--- src/rtl/uart_pkg.sv ---
// ---------------------------------------------------------------------------
// uart_pkg
// Shared types and constants for the UART RX register-side logic.
//   rx_if_state_t    : RBR prefetch FSM states
//   LSR_*            : line-status register bit positions
//   RX_TIMEOUT_CHARS : default character-timeout threshold
// ---------------------------------------------------------------------------
package uart_pkg;

  typedef enum logic [1:0] {
    EMPTY = 2'd0,
    FETCH = 2'd1,
    HOLD  = 2'd2
  } rx_if_state_t;

  localparam int unsigned LSR_DR = 0;
  localparam int unsigned LSR_OE = 1;
  localparam int unsigned LSR_FE = 3;

  localparam int unsigned RX_TIMEOUT_CHARS = 4;

endpackage : uart_pkg

--- src/rtl/bit_sync.sv ---
// ---------------------------------------------------------------------------
// bit_sync
// Multi-flop synchroniser for a single level crossing into clk's domain.
//   clk  : destination clock
//   rst  : asynchronous active-high reset, clears all stages
//   d    : asynchronous level in
//   q    : synchronised level out (STAGES cycles of latency)
// ---------------------------------------------------------------------------
module bit_sync #(
  parameter int unsigned STAGES = 2
) (
  input  logic clk,
  input  logic rst,
  input  logic d,
  output logic q
);

  logic [STAGES-1:0] sync_q;

  // Shift chain; stage 0 is the metastability-catching flop.
  always_ff @(posedge clk or posedge rst) begin
    if (rst) begin
      sync_q <= '0;
    end else begin
      sync_q <= {sync_q[STAGES-2:0], d};
    end
  end

  assign q = sync_q[STAGES-1];

endmodule : bit_sync

--- src/rtl/uart_rx_reg_if.sv ---
// ---------------------------------------------------------------------------
// uart_rx_reg_if
// Register-side consumer of the UART RX path (rd_clk domain). Prefetches
// bytes from the RX async FIFO into the receive holding register, keeps
// sticky frame/overrun status and raises the RX interrupt.
//   rd_clk, rd_rst          : clock, asynchronous active-high reset
//   fifo_rd_data/_empty/_en : RX FIFO read port (data valid cycle after _en)
//   clear                   : software RX flush pulse
//   rbr_rd, rbr_data        : host read strobe and holding register
//   data_ready              : RBR holds an unread byte
//   lsr_rd, lsr_fe, lsr_oe  : LSR read strobe and sticky error bits
//   frame/overrun_error_async : uart_clk-domain error levels
//   char_tick, timeout      : character-time pulse and timeout status
//   ier_rx/_to/_err, irq    : interrupt enables and registered interrupt
// ---------------------------------------------------------------------------
module uart_rx_reg_if
  import uart_pkg::*;
#(
  parameter int unsigned DATA_WIDTH    = 8,
  parameter int unsigned TIMEOUT_CHARS = RX_TIMEOUT_CHARS,
  parameter int unsigned TO_CNT_W      = 3
) (
  input  logic                  rd_clk,
  input  logic                  rd_rst,
  input  logic [DATA_WIDTH-1:0] fifo_rd_data,
  input  logic                  fifo_rd_empty,
  output logic                  fifo_rd_en,
  input  logic                  clear,
  input  logic                  rbr_rd,
  output logic [DATA_WIDTH-1:0] rbr_data,
  output logic                  data_ready,
  input  logic                  lsr_rd,
  input  logic                  frame_error_async,
  input  logic                  overrun_error_async,
  output logic                  lsr_fe,
  output logic                  lsr_oe,
  input  logic                  char_tick,
  input  logic                  ier_rx,
  input  logic                  ier_to,
  input  logic                  ier_err,
  output logic                  timeout,
  output logic                  irq
);

  localparam logic [TO_CNT_W-1:0] TO_MAX = TO_CNT_W'(TIMEOUT_CHARS);

  rx_if_state_t        state;
  rx_if_state_t        state_nxt;
  logic                load_rbr;
  logic [TO_CNT_W-1:0] to_cnt;
  logic [TO_CNT_W-1:0] to_cnt_nxt;
  logic                fe_sync;
  logic                oe_sync;
  logic                fe_sync_d;
  logic                oe_sync_d;
  logic                fe_rise;
  logic                oe_rise;

  // State register.
  always_ff @(posedge rd_clk or posedge rd_rst) begin
    if (rd_rst) begin
      state <= EMPTY;
    end else begin
      state <= state_nxt;
    end
  end

  // Next state and pop strobe; fifo_rd_en must be a same-cycle strobe to the FIFO.
  always_comb begin
    state_nxt  = state;
    fifo_rd_en = 1'b0;
    load_rbr   = 1'b0;
    case (state)
      EMPTY: begin
        if (!fifo_rd_empty && !clear) begin
          fifo_rd_en = 1'b1;
          state_nxt  = FETCH;
        end
      end
      FETCH: begin
        load_rbr  = 1'b1;
        state_nxt = HOLD;
      end
      HOLD: begin
        if (rbr_rd) begin
          if (!fifo_rd_empty && !clear) begin
            fifo_rd_en = 1'b1;
            state_nxt  = FETCH;
          end else begin
            state_nxt = EMPTY;
          end
        end
      end
      default: state_nxt = EMPTY;
    endcase
    // A flush drops any in-flight byte; rbr_data keeps its last value.
    if (clear) begin
      state_nxt = EMPTY;
      load_rbr  = 1'b0;
    end
  end

  // Holding register and its valid flag.
  always_ff @(posedge rd_clk or posedge rd_rst) begin
    if (rd_rst) begin
      rbr_data   <= '0;
      data_ready <= 1'b0;
    end else begin
      if (load_rbr) begin
        rbr_data <= fifo_rd_data;
      end
      if (clear) begin
        data_ready <= 1'b0;
      end else if (load_rbr) begin
        data_ready <= 1'b1;
      end else if (state == HOLD && rbr_rd) begin
        data_ready <= 1'b0;
      end
    end
  end

  // Inactivity counter: only runs while there is something unread.
  always_comb begin
    to_cnt_nxt = to_cnt;
    if (clear || rbr_rd || fifo_rd_en || (!data_ready && fifo_rd_empty)) begin
      to_cnt_nxt = '0;
    end else if (char_tick && to_cnt != TO_MAX) begin
      to_cnt_nxt = to_cnt + TO_CNT_W'(1);
    end
  end

  always_ff @(posedge rd_clk or posedge rd_rst) begin
    if (rd_rst) begin
      to_cnt  <= '0;
      timeout <= 1'b0;
    end else begin
      to_cnt  <= to_cnt_nxt;
      timeout <= (to_cnt_nxt == TO_MAX);
    end
  end

  // Error levels crossing from uart_clk.
  bit_sync #(.STAGES(2)) u_fe_sync (
    .clk (rd_clk),
    .rst (rd_rst),
    .d   (frame_error_async),
    .q   (fe_sync)
  );

  bit_sync #(.STAGES(2)) u_oe_sync (
    .clk (rd_clk),
    .rst (rd_rst),
    .d   (overrun_error_async),
    .q   (oe_sync)
  );

  assign fe_rise = fe_sync & ~fe_sync_d;
  assign oe_rise = oe_sync & ~oe_sync_d;

  // Sticky status; a new rising edge beats a simultaneous LSR read.
  always_ff @(posedge rd_clk or posedge rd_rst) begin
    if (rd_rst) begin
      fe_sync_d <= 1'b0;
      oe_sync_d <= 1'b0;
      lsr_fe    <= 1'b0;
      lsr_oe    <= 1'b0;
    end else begin
      fe_sync_d <= fe_sync;
      oe_sync_d <= oe_sync;
      if (fe_rise) begin
        lsr_fe <= 1'b1;
      end else if (lsr_rd) begin
        lsr_fe <= 1'b0;
      end
      if (oe_rise) begin
        lsr_oe <= 1'b1;
      end else if (lsr_rd) begin
        lsr_oe <= 1'b0;
      end
    end
  end

  // Interrupt, one cycle behind its registered sources.
  always_ff @(posedge rd_clk or posedge rd_rst) begin
    if (rd_rst) begin
      irq <= 1'b0;
    end else begin
      irq <= (ier_rx & data_ready) | (ier_to & timeout) | (ier_err & (lsr_fe | lsr_oe));
    end
  end

endmodule : uart_rx_reg_if

--- config.mk ---
export PLATFORM = ihp-sg13g2
export DESIGN_NAME = uart_rx_reg_if
export DESIGN_NICKNAME = d
export VERILOG_FILES = /design/src/rtl/uart_pkg.sv /design/src/rtl/bit_sync.sv /design/src/rtl/uart_rx_reg_if.sv
export SDC_FILE = /design/constraint.sdc
export NUM_CORES = 1
export LEC_CHECK = 0
export BUFFER_PORTS_ARGS = -buffer_cell sg13g2_buf_2
export CORE_MARGIN = 20
export CORE_UTILIZATION = 32
export CTS_BUF_LIST = sg13g2_buf_16
export DETAILED_ROUTE_END_ITERATION = 7
export PLACE_DENSITY = 0.63
export SLEW_MARGIN = 20
export SYNTH_ARGS = -nofsm -noshare
export SYNTH_HDL_FRONTEND = slang
export SYNTH_SLANG_ARGS = --single-unit
--- constraint.sdc ---
create_clock -name rd_clk -period 0.8 [get_ports rd_clk]
set_input_delay 0.12 -clock rd_clk [delete_from_list [all_inputs] [get_ports rd_clk]]
set_output_delay 0.12 -clock rd_clk [all_outputs]
set_load 0.05 [all_outputs]
==> results.cfg, run 1 <==
[run_status]
outcome = completed

[cells_and_area]
finalInstanceArea_mm2 = 0.00238
layout_commonest_cell = sg13g2_buf_2
antenna_diode_count = 0
most-common-layout-cells = sg13g2_buf_2, sg13g2_dfrbpq_1, sg13g2_mux2_1
final_layout_size_suffix_gt1_share_pct = 46.6
post-route-util_pct = 49.0
area_growth_syn_to_layout_pct = 43.8
nNetsFinal = 138

[floorplanning]
dieArea_mm2 = 0.0125
floorplan.initialDensity_pct = 34.1
fp.dieH_um = 112
number_of_well_taps = 0
design.core.area_mm2 = 0.00487
floorplan.die.width_um = 112
core.rowCount = 18
pin_count = 34

[cts]
cts_buffer_depth = 2
path_clk_slew_ns = 0.02
insertion_delay_ns = 0.13
ctsRootBufferMaster = sg13g2_buf_16
h-tree-depth = 2
tritoncts_buffers = 5
cts_tree = built
number_of_clock_sinks = 24

[global_route]
globalRoute.totalOverflow = 0
gr-usage-all-layers_pct = 3.48
grt_start_max_net_pins = 9
first_global_vias = 693
first_pass_grt_wire_length_um = 4490
antenna_found_initial = 0

[timing]
fanout_violations = 0
timing.slew.headroom_pct = 94.5
period_needed_ns = 0.797
fin_worst_hold_slack_ns = 0.0775
timing.clock.skew_ns = 0.000979
grt_setup_unrepaired = true
final_min_period_over_clock_period_pct = 99.6
worst_slack_ns = 0.00294
max_freq_mhz = 1250
tightest_slew_ns = 0.137
maxSlewViolCount = 0
setup_viol = 0
hold_viol_final = 0

[setup_path]
end_kind = output pin
arr_time_crit_path_ns = 0.68
crit_type = flop to output pin
worst-endpoint-required_ns = 0.68
critical_path.startpoint_type = flop
critPathMaxFanout = 2

[detailed_routing]
detail_route.vias_per_cell = 5.29
count_of_antenna_violating_nets_left_after_detailed_routing = 0
route.detailed.drc = 0
wl_metal3_um = 1510
num_vias = 614
drt_iter0_markers = 29
routed-wl-metal4_um = 0
wl_per_cell_um = 25.6
metal2_length_um = 1450
top_signal_layer_used = Metal3
routed_wl_um = 2970
drt-pass1-iter-count = 4

[place]
globalplace.congestion = 0.546
detailedPlace.worstSlack_ns = 0.0377
post-dp-hpwl_um = 2310
place_area_mm2 = 0.00206
portBuffers = 33

[power]
max-vdd-ir-drop_mv = 7.93
power.density_mw_per_mm2 = 1490
switching_share_pct = 18.8
total_leakage_power_nw = 174
total_switching_power_w = 0.000665
intPower_w = 0.00288
report.power.total_w = 0.00355
seqPwrFrac_pct = 51.6
share_comb_of_total_power_pct = 13.6
clkPwrFrac_pct = 34.9

[synthesis]
yosys_warnings = 1
syn_area_per_cell_um2 = 24.4
yosys.cell_types.count = 20
syn_area_mm2 = 0.00166
postSynthRegisterBits = 24
post_synth_inst_count = 68
synth.yosys.seq_area_share_pct = 70.9
synth_nets = 88
yosys_most_used_dff = sg13g2_dfrbpq_1

[hold_path]
timing.hold.worst.class = primary input to flop

[flow_run]
drv_cap = 0
[synthesized netlist by cell type, types with 2 or more instances]
master | count | share of area [%]
sg13g2_mux2_1 | 8 | 8.8
sg13g2_inv_1 | 4 | 1.3
sg13g2_o21ai_1 | 3 | 1.6
sg13g2_nor4_1 | 2 | 1.3
sg13g2_nand2b_1 | 5 | 2.7
sg13g2_or2_1 | 2 | 1.1
sg13g2_dfrbpq_1 | 24 | 71
sg13g2_nand2_1 | 3 | 1.3
sg13g2_nor2b_1 | 3 | 1.6
sg13g2_a21oi_1 | 4 | 2.2
[registers in the layout, indices dropped and copies added, names as in the netlist]
signal / flops
rbr_data: 8
to_cnt: 3
state: 2
u_fe_sync.sync_q: 2
u_oe_sync.sync_q: 2
data_ready: 1
fe_sync_d: 1
irq: 1
lsr_fe: 1
lsr_oe: 1
oe_sync_d: 1
timeout: 1
[logic make-up after synthesis]
kind of cell | after synthesis | synth area share, %
multiplexers | 8 | 8.75
buffers and inverters | 4 | 1.31
XOR/XNOR | 1 | 0.875
AND/OR/NAND/NOR | 22 | 12.8
flip-flops | 24 | 70.9
AO/OA/AOI/OAI | 9 | 5.36
[final timing paths]
check | startpoint | to | slack [ns] | cells after the start
worst min register to register | u_oe_sync.sync_q[0]$_DFF_PP0_ | u_oe_sync.sync_q[1]$_DFF_PP0_ | 0.19 | 0
worst max register to register | state[0]$_DFFE_PP0P_ | rbr_data[2]$_DFFE_PP0P_ | 0.02 | 5
min in group asynchronous | rd_rst | irq$_DFF_PP0_ | 0.30 | 3
worst max-delay path | state[0]$_DFFE_PP0P_ | fifo_rd_en | 0.003 | 3
worst min-delay path | frame_error_async | u_fe_sync.sync_q[0]$_DFF_PP0_ | 0.08 | 1
max in group asynchronous | rd_rst | u_oe_sync.sync_q[0]$_DFF_PP0_ | 0.31 | 4
[metal layers]
metal / vias to the layer above / global-route usage (%)
Metal5: - / 0
Metal1: 355 / -
Metal3: 0 / 6.43
Metal4: 0 / 0
Metal2: 259 / 7.61
[repair_timing]
item	CTS	global route
hold buffers	0	0
setup buffers	2	2
pin swaps	1	3
endpoints found under the setup margin	1	13
endpoints found under the hold margin	0	0
gates resized for setup	5	5
[worst max-delay path, cell delays in order, from the launching register on]
cell and delay [ns]:
sg13g2_dfrbpq_2 0.20, sg13g2_buf_8 0.08, sg13g2_nor4_2 0.14, sg13g2_buf_8 0.13
[per-stage QoR]
step | TNS, ns | cells
6_report | 0 | 116
3_5_place_dp | 0 | 107
3_3_place_gp | 0 | 107
5_1_grt | -0.391 | 116
4_1_cts | -0.00897 | 114
2_1_floorplan | 0 | 68
[layout make-up]
type	instances	area (um^2)
fill	279	2480
sequential	24	1180
multi-input combinational	40	495
timing repair buffer	43	463
clock buffer	5	227
inverter	4	21.8
[power by group through the flow]
| stage | clock [W] | sequential (W) | combinational (W) |
|---|---|---|---|
| after floorplan | 0 | 0.00203 | 0.000102 |
| after global placement | 0 | 0.00184 | 0.000459 |
| final | 0.00124 | 0.00183 | 0.000481 |
| after detailed placement | 0 | 0.00183 | 0.000470 |
| after CTS | 0.00125 | 0.00183 | 0.000480 |
| after global routing | 0.00129 | 0.00184 | 0.000505 |
Note: power is estimated with default switching activity, not from simulation.
==> run 2, diff against run 1 <==
==> constraint.sdc (replaced) <==
create_clock -name rd_clk -period 1 [get_ports rd_clk]
set_input_delay 0.15 -clock rd_clk [delete_from_list [all_inputs] [get_ports rd_clk]]
set_output_delay 0.15 -clock rd_clk [all_outputs]
set_load 0.05 [all_outputs]
==> run 2 against run 1 <==
Against the previous run: via count is 0.16% higher; clock power is 20% lower; final area decreased by 6.0%; register-to-register slack improved by 0.11 ns; non-clock buffer count fell by 7; worst setup slack better by 0.13 ns; count of clock-buffer cells in the layout unchanged; routed wire length is 7.2% lower; critical path type is now flop to flop; largest cell class unchanged.
==> results.cfg, run 2 (synthesis gave the netlist of run 1 again) <==
[cells_and_area]
largest_reg_flops = 8
largestRegisters = rbr_data (8), to_cnt (3)
final_layout_size_suffix_gt1_share_pct = 39.4
layout_commonest_cell = sg13g2_buf_2
antenna_diode_count = 0
register_bank_with_the_most_flops = rbr_data
nNetsFinal = 131
most-common-layout-cells = sg13g2_buf_2, sg13g2_dfrbpq_1, sg13g2_mux2_1
area_growth_syn_to_layout_pct = 35.1

[detailed_routing]
wl_per_cell_um = 25.2
count_of_antenna_violating_nets_left_after_detailed_routing = 0
wl_metal3_um = 1490
routed-wl-metal4_um = 0
detail_route.vias_per_cell = 5.64
routed_wl_um = 2750
num_vias = 615
drt_iter0_markers = 14
drt-pass1-iter-count = 2
route.detailed.drc = 0
metal2_length_um = 1260

[cts]
ctsRootBufferMaster = sg13g2_buf_16
number_of_clock_sinks = 24
cts_tree = built
path_clk_slew_ns = 0.02
tritoncts_buffers = 5
h-tree-depth = 2
cts_hold_repair.buffers = 0
insertion_delay_ns = 0.13
cts_buffer_depth = 2
post_cts.resized_instances = 0
cts.repair_timing.setup_buffer_count = 0

[timing]
setup_viol = 0
setup_total_negative_slack_ns = 0
grt_setup_unrepaired = false
fanout_violations = 0
max_freq_mhz = 1150
tightest_slew_ns = 0.224
timing.clock.skew_ns = 0.00162
maxSlewViolCount = 0
timing.slew.headroom_pct = 91.1
period_needed_ns = 0.868
fin_worst_hold_slack_ns = 0.109
final_min_period_over_clock_period_pct = 86.8
hold_viol_final = 0

[place]
portBuffers = 33
post-dp-hpwl_um = 2260
globalplace.congestion = 0.544

[floorplanning]
fp.dieH_um = 112
number_of_well_taps = 0
core.rowCount = 18
floorplan.die.width_um = 112
design.core.area_mm2 = 0.00487
floorplan.initialDensity_pct = 34.1
dieArea_mm2 = 0.0125
pin_count = 34

[setup_path]
end_kind = flop
cp_cell_sequence = nand2b_2, nor2_2, mux2_1
critical_path.startpoint_type = flop
timing.critical_path.slowest_cell_delay_ns = 0.24
worst-endpoint-required_ns = 1.01
arr_time_crit_path_ns = 0.88
crit_type = flop to flop
r2r_setup_slack_ns = 0.13
critPathMaxFanout = 8
timing.critical_path.slowest_stage_cell = sg13g2_dfrbpq_1

[power]
total_leakage_power_nw = 180
power.density_mw_per_mm2 = 1260
max-vdd-ir-drop_mv = 4.33

[hold_path]
timing.hold.worst.class = primary input to flop

[global_route]
grt_start_max_net_pins = 9
globalRoute.totalOverflow = 0
first_pass_grt_wire_length_um = 4300
antenna_found_initial = 0
gr-usage-all-layers_pct = 3.33
first_global_vias = 672

[flow_run]
drv_cap = 0

[run_status]
outcome = completed
## run 2: cell types whose count changed in the layout (fill, tap and decap cells not counted)
cell | before | now
sg13g2_dfrbpq_1 | 23 | 24
sg13g2_nor2_1 | 0 | 1
sg13g2_nor2b_1 | 2 | 3
sg13g2_a21oi_2 | 3 | 0
sg13g2_dfrbpq_2 | 1 | 0
sg13g2_buf_1 | 3 | 1
sg13g2_a21oi_1 | 1 | 4
sg13g2_buf_8 | 5 | 1
sg13g2_nor2_2 | 2 | 1
sg13g2_nor2b_2 | 1 | 0
sg13g2_buf_2 | 34 | 33
## run 2: critical path, delay by kind of cell (launching register included)
kind	cells	cell delay, ns
DFF	1	0.24
muxes	1	0.21
and+or+nand+nor	2	0.29
## run 2: per-layer routing
metal   GRT usage (%)  up-vias  share of wire [%]
Metal3           6.14        0                 54
Metal1              -      337                  -
Metal5              0        -                  0
Metal4              0        0                  0
Metal2           7.30      278                 46
## run 2: path summary, 6_finish.rpt
kind / startpoint / end / cells after the start
min in group asynchronous: rd_rst / to_cnt[0]$_DFF_PP0_ / 2
max in group asynchronous: rd_rst / rbr_data[1]$_DFFE_PP0P_ / 3
worst min register to register: u_oe_sync.sync_q[0]$_DFF_PP0_ / u_oe_sync.sync_q[1]$_DFF_PP0_ / 0
worst max register to register: state[0]$_DFFE_PP0P_ / rbr_data[7]$_DFFE_PP0P_ / 3
worst max-delay path: state[0]$_DFFE_PP0P_ / rbr_data[7]$_DFFE_PP0P_ / 3
worst min-delay path: frame_error_async / u_fe_sync.sync_q[0]$_DFF_PP0_ / 1
## run 2: power by group
| part | switching (W) | internal [W] | total, W |
|---|---|---|---|
| clock network | 0.000264 | 0.000727 | 0.000991 |
| registers | 0.0000363 | 0.00143 | 0.00146 |
| logic | 0.000228 | 0.000131 | 0.000358 |
## run 2: layout make-up
type | instances | area, um^2
clock buffers | 5 | 227
fillers | 284 | 2630
inverters | 4 | 21.8
multi-input cells | 40 | 472
flip-flops and latches | 24 | 1180
repair buffers | 36 | 345
## run 2: stage by stage
stage	instance area (um^2)	power, W	setup WS, ns	cells	util, %
2_1_floorplan	1670	0.00170	0.220	68	-
3_3_place_gp	2010	0.00183	0.168	104	41.4
3_5_place_dp	2010	0.00184	0.126	104	41.4
4_1_cts	2240	0.00283	0.129	109	46.0
5_1_grt	2240	0.00290	0.0618	109	46.0
6_report	2240	0.00281	0.132	109	46.0
